<file path="src/rtl/check_dispatcher.sv">
// Dispatches target-hash loads and candidate checks to a single hash checker.
// Candidates queue in a small FIFO; loads take priority and share the request bus.
module check_dispatcher #(
   parameter int FIFO_DEPTH = 4,
   parameter int MAX_HASHES = 128,
   parameter int TIMEOUT    = 64
) (
   input  logic         clk,
   input  logic         reset,
   input  logic         load_valid,
   input  logic [127:0] load_hash,
   output logic         load_ready,
   input  logic         cand_valid,
   input  logic [127:0] cand_hash,
   input  logic [31:0]  cand_tag,
   output logic         cand_ready,
   output logic         newrdy,
   output logic         checkrdy,
   output logic [127:0] hash,
   input  logic         resultrdy,
   input  logic         matchfound,
   output logic         match_valid,
   output logic [31:0]  match_tag,
   output logic [7:0]   loaded_count,
   output logic [31:0]  checked_count,
   output logic         timeout_err
);

   localparam int PW = (FIFO_DEPTH > 1) ? $clog2(FIFO_DEPTH) : 1;
   localparam int CW = $clog2(FIFO_DEPTH + 1);
   localparam int TW = $clog2(TIMEOUT + 1);
   localparam logic [CW-1:0] DEPTH_C = CW'(FIFO_DEPTH);
   localparam logic [7:0]    MAX_C   = 8'(MAX_HASHES);
   localparam logic [TW-1:0] T_LAST  = TW'(TIMEOUT - 1);

   typedef enum logic [2:0] {
      IDLE,
      LOAD_PULSE,
      CHECK_PULSE,
      WAIT,
      REPORT
   } state_t;

   state_t          state;
   logic [159:0]    mem [FIFO_DEPTH];
   logic [PW-1:0]   wr_ptr;
   logic [PW-1:0]   rd_ptr;
   logic [CW-1:0]   count;
   logic            load_pend;
   logic [127:0]    load_reg;
   logic            is_load;
   logic [31:0]     cur_tag;
   logic [TW-1:0]   wait_cnt;
   logic            push;
   logic            pop;
   logic            load_fire;

   assign cand_ready = (count < DEPTH_C);
   assign load_ready = !load_pend && (loaded_count < MAX_C);
   assign push       = cand_valid && cand_ready;
   assign load_fire  = load_valid && load_ready;
   // Pending load blocks the pop so loads always win arbitration.
   assign pop        = (state == IDLE) && !load_pend && (count != '0);

   always_ff @(posedge clk) begin
      if (push)
         mem[wr_ptr] <= {cand_tag, cand_hash};
   end

   always_ff @(posedge clk or posedge reset) begin
      if (reset) begin
         wr_ptr <= '0;
         rd_ptr <= '0;
         count  <= '0;
      end else begin
         if (push)
            wr_ptr <= wr_ptr + PW'(1);
         if (pop)
            rd_ptr <= rd_ptr + PW'(1);
         count <= count + CW'(push) - CW'(pop);
      end
   end

   always_ff @(posedge clk or posedge reset) begin
      if (reset) begin
         state         <= IDLE;
         load_pend     <= 1'b0;
         load_reg      <= '0;
         is_load       <= 1'b0;
         cur_tag       <= '0;
         wait_cnt      <= '0;
         newrdy        <= 1'b0;
         checkrdy      <= 1'b0;
         hash          <= '0;
         match_valid   <= 1'b0;
         match_tag     <= '0;
         loaded_count  <= '0;
         checked_count <= '0;
         timeout_err   <= 1'b0;
      end else begin
         if (load_fire) begin
            load_pend <= 1'b1;
            load_reg  <= load_hash;
         end
         case (state)
            IDLE: begin
               if (load_pend) begin
                  newrdy  <= 1'b1;
                  hash    <= load_reg;
                  is_load <= 1'b1;
                  state   <= LOAD_PULSE;
               end else if (pop) begin
                  checkrdy        <= 1'b1;
                  {cur_tag, hash} <= mem[rd_ptr];
                  is_load         <= 1'b0;
                  state           <= CHECK_PULSE;
               end
            end
            LOAD_PULSE: begin
               newrdy   <= 1'b0;
               wait_cnt <= '0;
               state    <= WAIT;
            end
            CHECK_PULSE: begin
               checkrdy <= 1'b0;
               wait_cnt <= '0;
               state    <= WAIT;
            end
            WAIT: begin
               if (resultrdy) begin
                  if (is_load) begin
                     loaded_count <= loaded_count + 8'd1;
                     load_pend    <= 1'b0;
                     state        <= IDLE;
                  end else begin
                     checked_count <= checked_count + 32'd1;
                     match_valid   <= matchfound;
                     if (matchfound)
                        match_tag <= cur_tag;
                     state <= REPORT;
                  end
               end else if (wait_cnt == T_LAST) begin
                  // Silent checker: flag it and drop the request.
                  timeout_err <= 1'b1;
                  if (is_load)
                     load_pend <= 1'b0;
                  state <= IDLE;
               end else begin
                  wait_cnt <= wait_cnt + TW'(1);
               end
            end
            REPORT: begin
               match_valid <= 1'b0;
               state       <= IDLE;
            end
            default: state <= IDLE;
         endcase
      end
   end

endmodule

</file>
<file path="config.mk">
export PLATFORM = ihp-sg13g2
export DESIGN_NAME = check_dispatcher
export DESIGN_NICKNAME = d
export VERILOG_FILES = /design/src/rtl/check_dispatcher.sv
export SDC_FILE = /design/constraint.sdc
export NUM_CORES = 1
export LEC_CHECK = 0
export ABC_AREA = 1
export BUFFER_PORTS_ARGS = -buffer_cell sg13g2_buf_4
export CAP_MARGIN = 10
export CORE_MARGIN = 20
export CORE_UTILIZATION = 40
export DETAILED_ROUTE_END_ITERATION = 16
export HOLD_SLACK_MARGIN = 0.08
export PLACE_DENSITY_LB_ADDON = 0.12
export SLEW_MARGIN = 20
export SYNTH_ARGS = -nofsm -noshare
export SYNTH_HDL_FRONTEND = slang
export SYNTH_SLANG_ARGS = --single-unit
</file>
<file path="constraint.sdc">
create_clock -name clk -period 10.34 [get_ports clk]
set_input_delay 1.551 -clock clk [delete_from_list [all_inputs] [get_ports clk]]
set_output_delay 1.551 -clock clk [all_outputs]
set_load 0.005 [all_outputs]
</file>
==> key figures, run 1 <==
Job
  – Max cap viols: 0

CTS
  – Clk slew on worst S/H paths: 20 ps
  – Clk sinks: 1023
  – Clock Latency Late Sink: 420 ps
  – Longest Clk Path Bufs: 4
  – Clock root buffer: buf_16
  – Hold-fix buffer count after cts: 0
  – # Post-CTS Setup Buffers: 0
  – # resized after CTS: 0
  – Max H-tree Level: 5
  – Cts bufs inserted: 177
  – TritonCTS clock tree: done

Logic synthesis
  – Post-Synthesis Mean Instance Area: 17.5 sq um
  – Synth cell count leaders: 1101 x nand2_1, 1023 x dfrbpq_1, 1002 x o21ai_1, 398 x a21oi_1, 327 x inv_1
  – Seq/Total Area, Yosys: 61.4%
  – Post-Synthesis Cells: 4665
  – Top-area cell type share of the netlist area: 61.4%
  – Netlist cell types: 29
  – Top cells by area, synth: dfrbpq_1 61%, o21ai_1 11%, nand2_1 9.8%
  – Seq cells post-synth: 1023
  – Yosys top cell by area: dfrbpq_1
  – Top_reg_cell synth: dfrbpq_1
  – Yosys warns: 1
  – Post-Syn Area: 81600 sq um
  – Most frequent cell after synthesis: nand2_1

Die
  – Die width: 492 um
  – Core area: 201000 sq um
  – TAP cells: 0
  – Initial cell density of the core: 40.5%
  – Die footprint: 242000 sq um
  – # rows: 118
  – I/O pin cnt: 500
  – Die Ht: 492 um

Finish
  – Layout cell share with drive strength beyond 1: 11.4%
  – Max reg flops: 640
  – Fin util: 50.9%
  – Synth-to-layout area growth: 25.5%
  – Diode count: 0
  – Post-layout net count: 6472
  – Fill cells: 11390

STA
  – Setup_tns: 0 ps
  – Layout Skew: 13.0 ps
  – Worst slew margin: 79.6%
  – F_max: 294 MHz
  – Hold_ws: 280 ps
  – Pins over their slew limit: 0
  – Slew at the pin with the worst max-slew slack: 510 ps
  – Finish-stage setup viols: 0
  – Tmin final: 3400 ps
  – Hold Vio Cnt, Final: 0
  – RSZ-0062 raised after global routing: false
  – Final Cycle Share: 32.9%
  – Max-fanout violation count: 1

Route
  – WL/cell: 27.8 um
  – DRC Markers: 0
  – Vias: 34465
  – Vias/cell: 5.58
  – DR pass1 iterations: 5
  – 1st-iter DRT viols: 1206
  – Post-DRT Antenna Nets: 0
  – Drt total wl: 172000 um

GRT
  – Largest net degree at the start of global routing: 17
  – Vias in the first global route: 36624
  – Gr usage total: 9.04%
  – Gr ovfl total: 0
  – Global-route wire length before repair: 261000 um
  – Initial antenna violation count: 0

Setup path
  – Slowest CP cell: nand3_1
  – RR Endpoint: hash[39]
  – Data required, critical path: 10610 ps
  – Crit path kind: primary input to flop
  – Worst path bufs/invs: 10
  – CP Launch Point: cand_valid
  – CP cell instances: buf_4 -> nand2_1 -> inv_1 -> nand3_1 -> buf_1 -> buf_1 -> buf_1 -> buf_1 -> buf_1 -> buf_1 -> buf_1 -> buf_1 -> o21ai_1
  – Worst path max stage delay: 260 ps
  – Worst Setup Start Kind: primary input
  – Worst R2R Start: rd_ptr[0]
  – Critical Path AT: 3680 ps
  – Crit. End Element: flop
  – Worst-path maximum fanout: 8
  – Worst-case reg-to-reg path depth: 15
  – CP top delay family: buffers and inverters
  – Reg2Reg Setup Slack: 7380 ps
  – Worst path most repeated cell: buf_1

Place
  – Port bufs: 499
  – Final RePlAce weighted congestion: 0.533
  – Dpl hpwl: 136000 um

Run status
  – Failing checks: max-fanout violations
  – Status: finished, violations left

Worst hold path
  – Hold EP: count[0]
  – Min-delay src: count[0]
  – Tightest Hold Check Type: flop to flop
  – Hold path depth: 1

Pwr
  – Max VDD drop: 7.09 mV
  – Leak Pwr: 6830 nW
  – Pwr dens: 154 nW/um^2
how the worst max path moves through the flow:
stage,end,slack [ps],cells after the start
3_5_place_dp,mem[1][71],6490,13
4_1_cts,mem[1][71],6990,13
6_report,mem[1][71],6940,13
3_3_place_gp,mem[2][78],6540,14
5_1_grt,mem[2][78],6770,14
2_1_floorplan,checked_count[0],2140,1
per-layer routing:
layer | GRT usage [%] | up-vias | routed length (um)
Metal4 | 0.0443 | 3 | 1210
Metal3 | 15.5 | 207 | 80000
Metal5 | 0 | - | 38
Metal2 | 21.1 | 15454 | 90600
Metal1 | - | 18801 | -
layout make-up:
cell class                 count  area, sq um  share of cell area (%)
clock buffer                 177         8030                    7.84
clock inverter                 1         5.44                 0.00532
inverter                     333         1830                    1.79
multi-input combinational   2956        26500                    25.9
sequential                  1023        50100                    49.0
tie                          640         4640                    4.54
timing repair buffer        1047        11200                    11.0
cells in the final DEF (no fill, tap or decap), drive strengths merged:
cell type / n
nor4: 2
dfrbpq: 1023
and3: 2
xnor2: 24
a21oi: 398
nand4: 5
a221oi: 50
nor2: 102
o21ai: 1002
nor3: 12
nand2: 1108
a22oi: 81
buf: 1224
tiehi: 640
nand2b: 5
xor2: 11
mux2: 128
nand3: 16
nor2b: 10
inv: 334
per-stage QoR:
step | instance area [sq um] | std cells | total power, mW | worst slack (ps)
finish | 102000 | 6177 | 15.7 | 6940
floorplan | 86200 | 5304 | 10.7 | 2140
global placement | 94300 | 5999 | 12.0 | 6540
global route | 102000 | 6177 | 16.6 | 6770
detailed placement | 94300 | 5999 | 12.1 | 6490
CTS | 102000 | 6177 | 15.9 | 6990
kinds of logic (layout without fill, tap and decap cells):
| logic type | after synthesis | after routing | share of synthesized area, % |
|---|---|---|---|
| AO/OA/AOI/OAI | 1531 | 1531 | 17.5 |
| XOR/XNOR | 35 | 35 | 0.623 |
| buffers and inverters | 685 | 1558 | 6.05 |
| flip-flops | 1023 | 1023 | 61.4 |
| multiplexers | 128 | 128 | 2.85 |
| other | 1 | 640 | 0.00890 |
| AND/OR/NAND/NOR | 1262 | 1262 | 11.5 |
report_power, final:
part	switching (mW)	internal [mW]
combinational	2.12	1.45
sequential	0.621	7.83
clock	1.23	2.49
total	3.96	11.8
No activity file was read; power rests on OpenSTA's default activity.
==> run 2, diff against run 1 <==
--- a/config.mk
+++ b/config.mk
@@ -5,7 +5,7 @@
 export SDC_FILE = /design/constraint.sdc
 export NUM_CORES = 1
 export LEC_CHECK = 0
-export ABC_AREA = 1
+export ABC_AREA = 0
 export BUFFER_PORTS_ARGS = -buffer_cell sg13g2_buf_4
 export CAP_MARGIN = 10
 export CORE_MARGIN = 20
==> constraint.sdc (replaced) <==
create_clock -name clk -period 3.45 [get_ports clk]
set_input_delay 0.5175 -clock clk [delete_from_list [all_inputs] [get_ports clk]]
set_output_delay 0.5175 -clock clk [all_outputs]
set_load 0.005 [all_outputs]
==> run 2 against run 1 <==
The run still ends with max-fanout violations unresolved. Clock power rose to 3.0 times the previous value. Total power rose to 2.6 times the previous value. Non-clock buffer count down 195. Worst hold slack better by 0.69 ps. Die area down 1.7%. Worst setup slack worse by 5600 ps. Sequential share of layout area up 1.2 points. Largest cell class unchanged.
==> key figures, run 2 <==
Pwr
  – Leak Pwr: 6860 nW (+0.40%)
  – Overall power: 41.4 mW (+160%)
  – Max VDD drop: 22.4 mV (+220%)
  – Pwr dens: 414 nW/um^2 (+170%)

CTS
  – Longest Clk Path Bufs: 4 (unchanged)
  – Hold-fix buffer count after cts: 0 (unchanged)
  – Clk sinks: 1023 (unchanged)
  – Clk slew on worst S/H paths: 20 ps (about the same)
  – Clock Latency Late Sink: 410 ps (about the same)
  – # Post-CTS Setup Buffers: 0 (unchanged)
  – Max H-tree Level: 5 (unchanged)
  – Cts bufs inserted: 177 (unchanged)
  – # resized after CTS: 0 (unchanged)
  – Clock root buffer: buf_16
  – TritonCTS clock tree: done

STA
  – Slew at the pin with the worst max-slew slack: 847 ps (+337 ps)
  – Layout Skew: 9.46 ps (-3.52 ps)
  – RSZ-0062 raised after global routing: false
  – Final Cycle Share: 60.9%
  – Pins over their slew limit: 0 (unchanged)
  – F_max: 476 MHz
  – Finish-stage setup viols: 0 (unchanged)
  – Max-fanout violation count: 1 (unchanged)
  – Setup_tns: 0 ps (unchanged)
  – Hold Vio Cnt, Final: 0 (unchanged)
  – Tmin final: 2100 ps
  – Worst slew margin: 66.2% (-13 points)

Logic synthesis
  – Post-Syn Area: 80000 sq um (-1.9%)
  – Seq cells post-synth: 1023 (unchanged)
  – Post-Synthesis Cells: 2894 (-38%)
  – Top cells by area, synth: dfrbpq_1 63%, mux2_1 19%, mux4_1 7.6%
  – Most frequent cell after synthesis: dfrbpq_1
  – Top-area cell type share of the netlist area: 62.6% (+1.2 points)
  – Yosys top cell by area: dfrbpq_1
  – Netlist cell types: 35 (+21%)
  – Synth cell count leaders: 1023 x dfrbpq_1, 836 x mux2_1, 199 x nand2_1, 160 x mux4_1, 133 x a22oi_1
  – Post-Synthesis Mean Instance Area: 27.7 sq um (+58%)
  – Seq/Total Area, Yosys: 62.6% (+1.2 points)
  – Yosys warns: 1 (unchanged)
  – Top_reg_cell synth: dfrbpq_1

Finish
  – Max reg flops: 640 (unchanged)
  – Final instance area: 100000 sq um (-2.3%)
  – Layout cell share with drive strength beyond 1: 17.0% (+5.6 points)
  – Most frequent cells in the layout: 1023 x dfrbpq_1, 836 x mux2_1, 640 x tiehi
  – Synth-to-layout area growth: 24.9%
  – Diode count: 0 (unchanged)
  – Most common cell after layout, fill and taps aside: dfrbpq_1
  – Sequential cell area: 50100 sq um (unchanged)
  – Multi-input gate area in the final layout: 26700 sq um (+0.74%)
  – Post-layout net count: 4644 (-28%)
  – Fill cells: 10391 (-8.8%)

Job
  – Max cap viols: 0 (unchanged)

Setup path
  – Worst path most repeated cell: buf_1
  – Worst-path maximum fanout: 8 (unchanged)
  – CP top delay family: buffers and inverters
  – Worst path depth: 8 (-5)
  – RR Endpoint: cur_tag[17]
  – Worst R2R Start: load_pend
  – Reg2Reg Setup Slack: 1350 ps (-6030 ps)
  – Worst path bufs/invs: 6 (-4)
  – CP Launch Point: load_pend
  – Worst-case reg-to-reg path depth: 8 (-7)
  – Slowest CP cell: and3_1
  – Crit path kind: flop to flop
  – Crit. End Element: flop
  – Worst path max stage delay: 290 ps (+30 ps)
  – Data required, critical path: 3740 ps (-6870 ps)
  – Critical Path AT: 2390 ps (-1290 ps)
  – CP cell instances: buf_1 -> buf_1 -> inv_1 -> and3_1 -> buf_4 -> buf_1 -> buf_1 -> mux2_1
  – CP Capture Point: cur_tag[17]
  – Worst Setup Start Kind: flop

Die
  – Die footprint: 237000 sq um (-1.7%)
  – Die width: 487 um (-0.87%)
  – Initial cell density of the core: 40.5% (about the same)
  – TAP cells: 0 (unchanged)
  – Die Ht: 487 um (-0.87%)
  – I/O pin cnt: 500 (unchanged)
  – Core area: 198000 sq um (-1.8%)
  – # rows: 117 (-0.85%)

GRT
  – Global-route wire length before repair: 232000 um (-11%)
  – Gr ovfl total: 0 (unchanged)
  – Vias in the first global route: 28949 (-21%)
  – Gr usage total: 8.52% (-0.52 points)
  – Initial antenna violation count: 2 (+2)
  – Largest net degree at the start of global routing: 17 (unchanged)

Route
  – 1st-iter DRT viols: 859 (-29%)
  – Vias/cell: 5.86 (+5.1%)
  – Drt total wl: 159000 um (-7.2%)
  – Vias: 25502 (-26%)
  – Routed Metal4 length: 777 um (-36%)
  – DRC Markers: 0 (unchanged)
  – Metal2 wire length: 84100 um (-7.1%)
  – WL/cell: 36.6 um (+32%)
  – DR pass1 iterations: 4 (-1)
  – Post-DRT Antenna Nets: 0 (unchanged)
  – Wire length on Metal3: 74500 um (-6.9%)

Run status
  – Failing checks: max-fanout violations
  – Status: finished, violations left

Place
  – Final RePlAce weighted congestion: 0.521 (-2.3%)
  – Dpl hpwl: 124000 um (-9.5%)
  – Dpl cell area: 91900 sq um (-2.5%)
  – Port bufs: 499 (unchanged)

Worst hold path
  – Tightest Hold Check Type: flop to flop
-- run 2: metrics by stage --
stage / hold WS, ps / util (%) / setup WS [ps] / cells
2_1_floorplan: 268 / - / 1070 / 3533
4_1_cts: 173 / 50.6 / 1240 / 4349
3_3_place_gp: 272 / 46.5 / 1150 / 4171
5_1_grt: 178 / 50.6 / 1080 / 4349
6_report: 281 / 50.6 / 1350 / 4349
3_5_place_dp: 276 / 46.5 / 1080 / 4171
-- run 2: final cells by class --
cell class,count,share of cell area [%]
clock buffer,177,8.03
clock inverter,1,0.00544
timing repair buffer,852,9.98
tie,640,4.65
inverter,90,0.495
sequential,1023,50.1
multi-input combinational,1566,26.7
-- run 2: logic make-up (layout without fill, tap and decap cells) --
logic type / count (synthesis) / count (layout) / synth area share [%]
AOI/OAI and AO/OA: 230 / 230 / 2.92
xor gates and xnor gates: 48 / 48 / 0.871
buffers and inverters: 304 / 1120 / 4.01
DFF: 1023 / 1023 / 62.6
muxes: 996 / 996 / 26.6
other: 1 / 640 / 0.00907
and+or+nand+nor: 292 / 292 / 3.01
-- run 2: worst register-to-register path: stages, from the launching register on --
cell,delay (ps)
dfrbpq_1,230
buf_1,160
buf_1,240
inv_1,170
and3_1,290
buf_4,210
buf_1,210
buf_1,260
mux2_1,210
-- run 2: how the worst min path moves through the flow --
stage / slack, ps / startpoint / to / depth (start not counted)
final: 280 / hash[83] / hash[83] / 2
after global routing: 180 / load_hash[83] / load_reg[83] / 2
after CTS: 170 / load_hash[80] / load_reg[80] / 2
after detailed placement: 280 / hash[106] / hash[106] / 2
after global placement: 270 / checked_count[31] / checked_count[31] / 1
after floorplan: 270 / checked_count[31] / checked_count[31] / 1
-- run 2: power breakdown --
part,internal (mW),total (mW),switching [mW]
Sequential,20.9,22.2,1.28
Clock,7.47,11.2,3.69
Combinational,5.04,8.03,2.98
Total,33.4,41.4,7.96
-- run 2: metal layers --
metal	GRT usage (%)	up-vias	part of all wire [%]
Metal2	19.9	11628	53
Metal3	14.7	107	47
Metal5	0	-	0
Metal1	-	13767	-
Metal4	0	0	0.49
==> run 3, diff against run 2 <==
==> constraint.sdc (replaced) <==
create_clock -name clk -period 1.7 [get_ports clk]
set_input_delay 0.255 -clock clk [delete_from_list [all_inputs] [get_ports clk]]
set_output_delay 0.255 -clock clk [all_outputs]
set_load 0.005 [all_outputs]
==> run 3 against run 2 <==
The flow still finishes with violations (max-fanout violations). Clock skew grew 2.5 ps. Worst setup slack got worse by 1300 ps. Sequential share of layout area fell by 2.9 points. Count of clock-buffer cells in the layout unchanged. First-iteration DRC count grew 2.7%. Sequential cell count did not move. Total power grew 110%. Critical path type is now primary input to flop.
==> key figures, run 3 (synthesis results as in run 2) <==
GRT
  – Global-route wire length before repair: 239000 um (+3.0%)
  – Vias in the first global route: 30585 (+5.7%)
  – Grt Metal3 use: 14.8% (+0.10 points)
  – Largest net degree at the start of global routing: 17 (unchanged)
  – GR Metal4 Demand/Resource: 0.0349% (+0.035 points)
  – Gr ovfl total: 0 (unchanged)
  – Grt peak-use layer: Metal2
  – Initial antenna violation count: 1 (-1)
  – GR Util Metal2: 20.5% (+0.66 points)
  – Gr usage total: 8.70% (+0.18 points)

Route
  – Post-DRT Antenna Nets: 0 (unchanged)
  – 1st-iter DRT viols: 882 (+2.7%)
  – Vias: 26766 (+5.0%)
  – DRC Markers: 0 (unchanged)
  – Vias/cell: 5.69 (-3.0%)
  – DR pass1 iterations: 4 (unchanged)
  – Drt total wl: 162000 um (+2.0%)
  – WL/cell: 34.5 um (-5.7%)

STA
  – Tmin final: 1650 ps
  – Setup_tns: 0 ps (unchanged)
  – Layout Skew: 12.0 ps (+2.54 ps)
  – Finish-stage setup viols: 0 (unchanged)
  – F_max: 607 MHz
  – Max-fanout violation count: 1 (unchanged)
  – Hold Vio Cnt, Final: 0 (unchanged)
  – Worst slew margin: 83.4% (+17 points)
  – Slew at the pin with the worst max-slew slack: 417 ps (-430 ps)
  – Pins over their slew limit: 0 (unchanged)
  – RSZ-0062 raised after global routing: false
  – Final Cycle Share: 96.9%

Finish
  – Layout cell share with drive strength beyond 1: 18.3% (+1.3 points)
  – Final instance area: 106000 sq um (+6.1%)
  – Most frequent cells in the layout: 1023 x dfrbpq_1, 836 x mux2_1, 640 x tiehi
  – Diode count: 0 (unchanged)
  – Synth-to-layout area growth: 32.5%
  – Most common cell after layout, fill and taps aside: dfrbpq_1
  – Max reg flops: 640 (unchanged)
  – Post-layout net count: 4999 (+7.6%)

Die
  – Die Ht: 487 um (unchanged)
  – Die width: 487 um (unchanged)
  – Die footprint: 237000 sq um (unchanged)
  – Initial cell density of the core: 40.5% (unchanged)
  – I/O pin cnt: 500 (unchanged)
  – # rows: 117 (unchanged)
  – TAP cells: 0 (unchanged)
  – Core area: 198000 sq um (unchanged)

CTS
  – Clock root buffer: buf_16
  – Cts bufs inserted: 177 (unchanged)
  – TritonCTS clock tree: done
  – Clock Latency Late Sink: 410 ps (about the same)
  – Clk slew on worst S/H paths: 20 ps (about the same)
  – Clk sinks: 1023 (unchanged)
  – Longest Clk Path Bufs: 4 (unchanged)
  – # Post-CTS Setup Buffers: 0 (unchanged)
  – Max H-tree Level: 5 (unchanged)

Place
  – Dpl cell area: 93300 sq um (+1.5%)
  – Final RePlAce weighted congestion: 0.523 (+0.50%)
  – Port bufs: 499 (unchanged)
  – Dpl hpwl: 125000 um (+0.92%)

Setup path
  – Worst path max stage delay: 400 ps (+110 ps)
  – Slowest CP cell: dlygate4sd3_1
  – Crit path kind: primary input to flop
  – Worst path bufs/invs: 6 (unchanged)
  – Critical Path AT: 1940 ps (-450 ps)
  – Worst path depth: 10 (+2)
  – Worst path most repeated cell: buf_8
  – Data required, critical path: 1990 ps (-1750 ps)
  – Worst-case reg-to-reg path depth: 7 (-1)
  – Worst-path maximum fanout: 8 (unchanged)
  – Worst Setup Start Kind: primary input
  – CP top delay family: buffers and inverters
  – CP cell instances: dlygate4sd3_1 -> buf_4 -> nor2b_1 -> nand2_2 -> nor2_2 -> buf_8 -> buf_8 -> buf_2 -> buf_1 -> mux2_1
  – Crit. End Element: flop

Pwr
  – Leak Pwr: 6620 nW (-3.5%)
  – Pwr dens: 801 nW/um^2 (+94%)
  – Clk network pwr share: 26.6% (-0.4 points)
  – Seq pwr share: 52.9% (-0.7 points)
  – Max VDD drop: 22.5 mV (+0.35%)
  – Switching portion of total power: 19.3% (+0.067 points)
  – Comb pwr share: 20.5% (+1.1 points)
  – Internal Power: 68.6 mW (+110%)
  – Sw power: 16.4 mW (+110%)

Run status
  – Failing checks: max-fanout violations
  – Status: finished, violations left

Worst hold path
  – Tightest Hold Check Type: primary input to asynchronous set/reset pin

Job
  – Max cap viols: 0 (unchanged)
## run 3: what timing repair did
action / 4_1_cts / 5_1_grt
hold buffers: 292 / 0
hold endpoints to repair: 781 / 0
setup endpoints to repair: 0 / 0
resized for setup: 0 / 0
## run 3: worst paths after layout
check                                   from                 to  slack [ps]
setup / recovery                  cand_valid         mem[1][35]          50
hold / removal                         reset   checked_count[8]         200
setup reg to reg                    state[1]      match_tag[24]         230
hold reg to reg            checked_count[31]  checked_count[31]         280
max in group asynchronous              reset       load_reg[87]         950
min in group clk           checked_count[31]  checked_count[31]         280
## run 3: final cells by class
cell class	instances	area, sq um
Inverter	90	503
Sequential cell	1023	50100
Multi-Input combinational cell	1566	26700
Clock inverter	1	5.44
Timing Repair Buffer	1207	16100
Tie cell	640	4640
Clock buffer	177	8030
Fill cell	9997	91500
## run 3: routing by layer
metal   vias up  wire length (um)
Metal5        -                 7
Metal4        2               677
Metal1    14461                 -
Metal2    12213             86700
Metal3       90             75100
## run 3: worst min-delay path: stages
cell and delay, ps:
buf_4 70, inv_8 50, buf_2 110
## run 3: power groups by stage
stage	Clock, mW	Sequential (mW)	Combinational, mW
after floorplan	0	44.2	11.7
after global placement	0	45.3	17.0
after detailed placement	0	45.3	17.1
after CTS	22.9	45.1	17.7
after global routing	23.8	45.6	18.8
final	22.6	45.0	17.4
## run 3: per-stage QoR
step | total power, mW | setup WS, ps | utilization [%] | hold WS, ps | std cells
floorplan | 55.9 | 397 | - | 268 | 3533
CTS | 85.7 | 118 | 53.7 | 95.4 | 4704
global route | 88.2 | 54.3 | 53.7 | 101 | 4704
global placement | 62.3 | 218 | 47.2 | 276 | 4232
detailed placement | 62.4 | 56.8 | 47.2 | 276 | 4234
finish | 85.0 | 53.1 | 53.7 | 202 | 4704
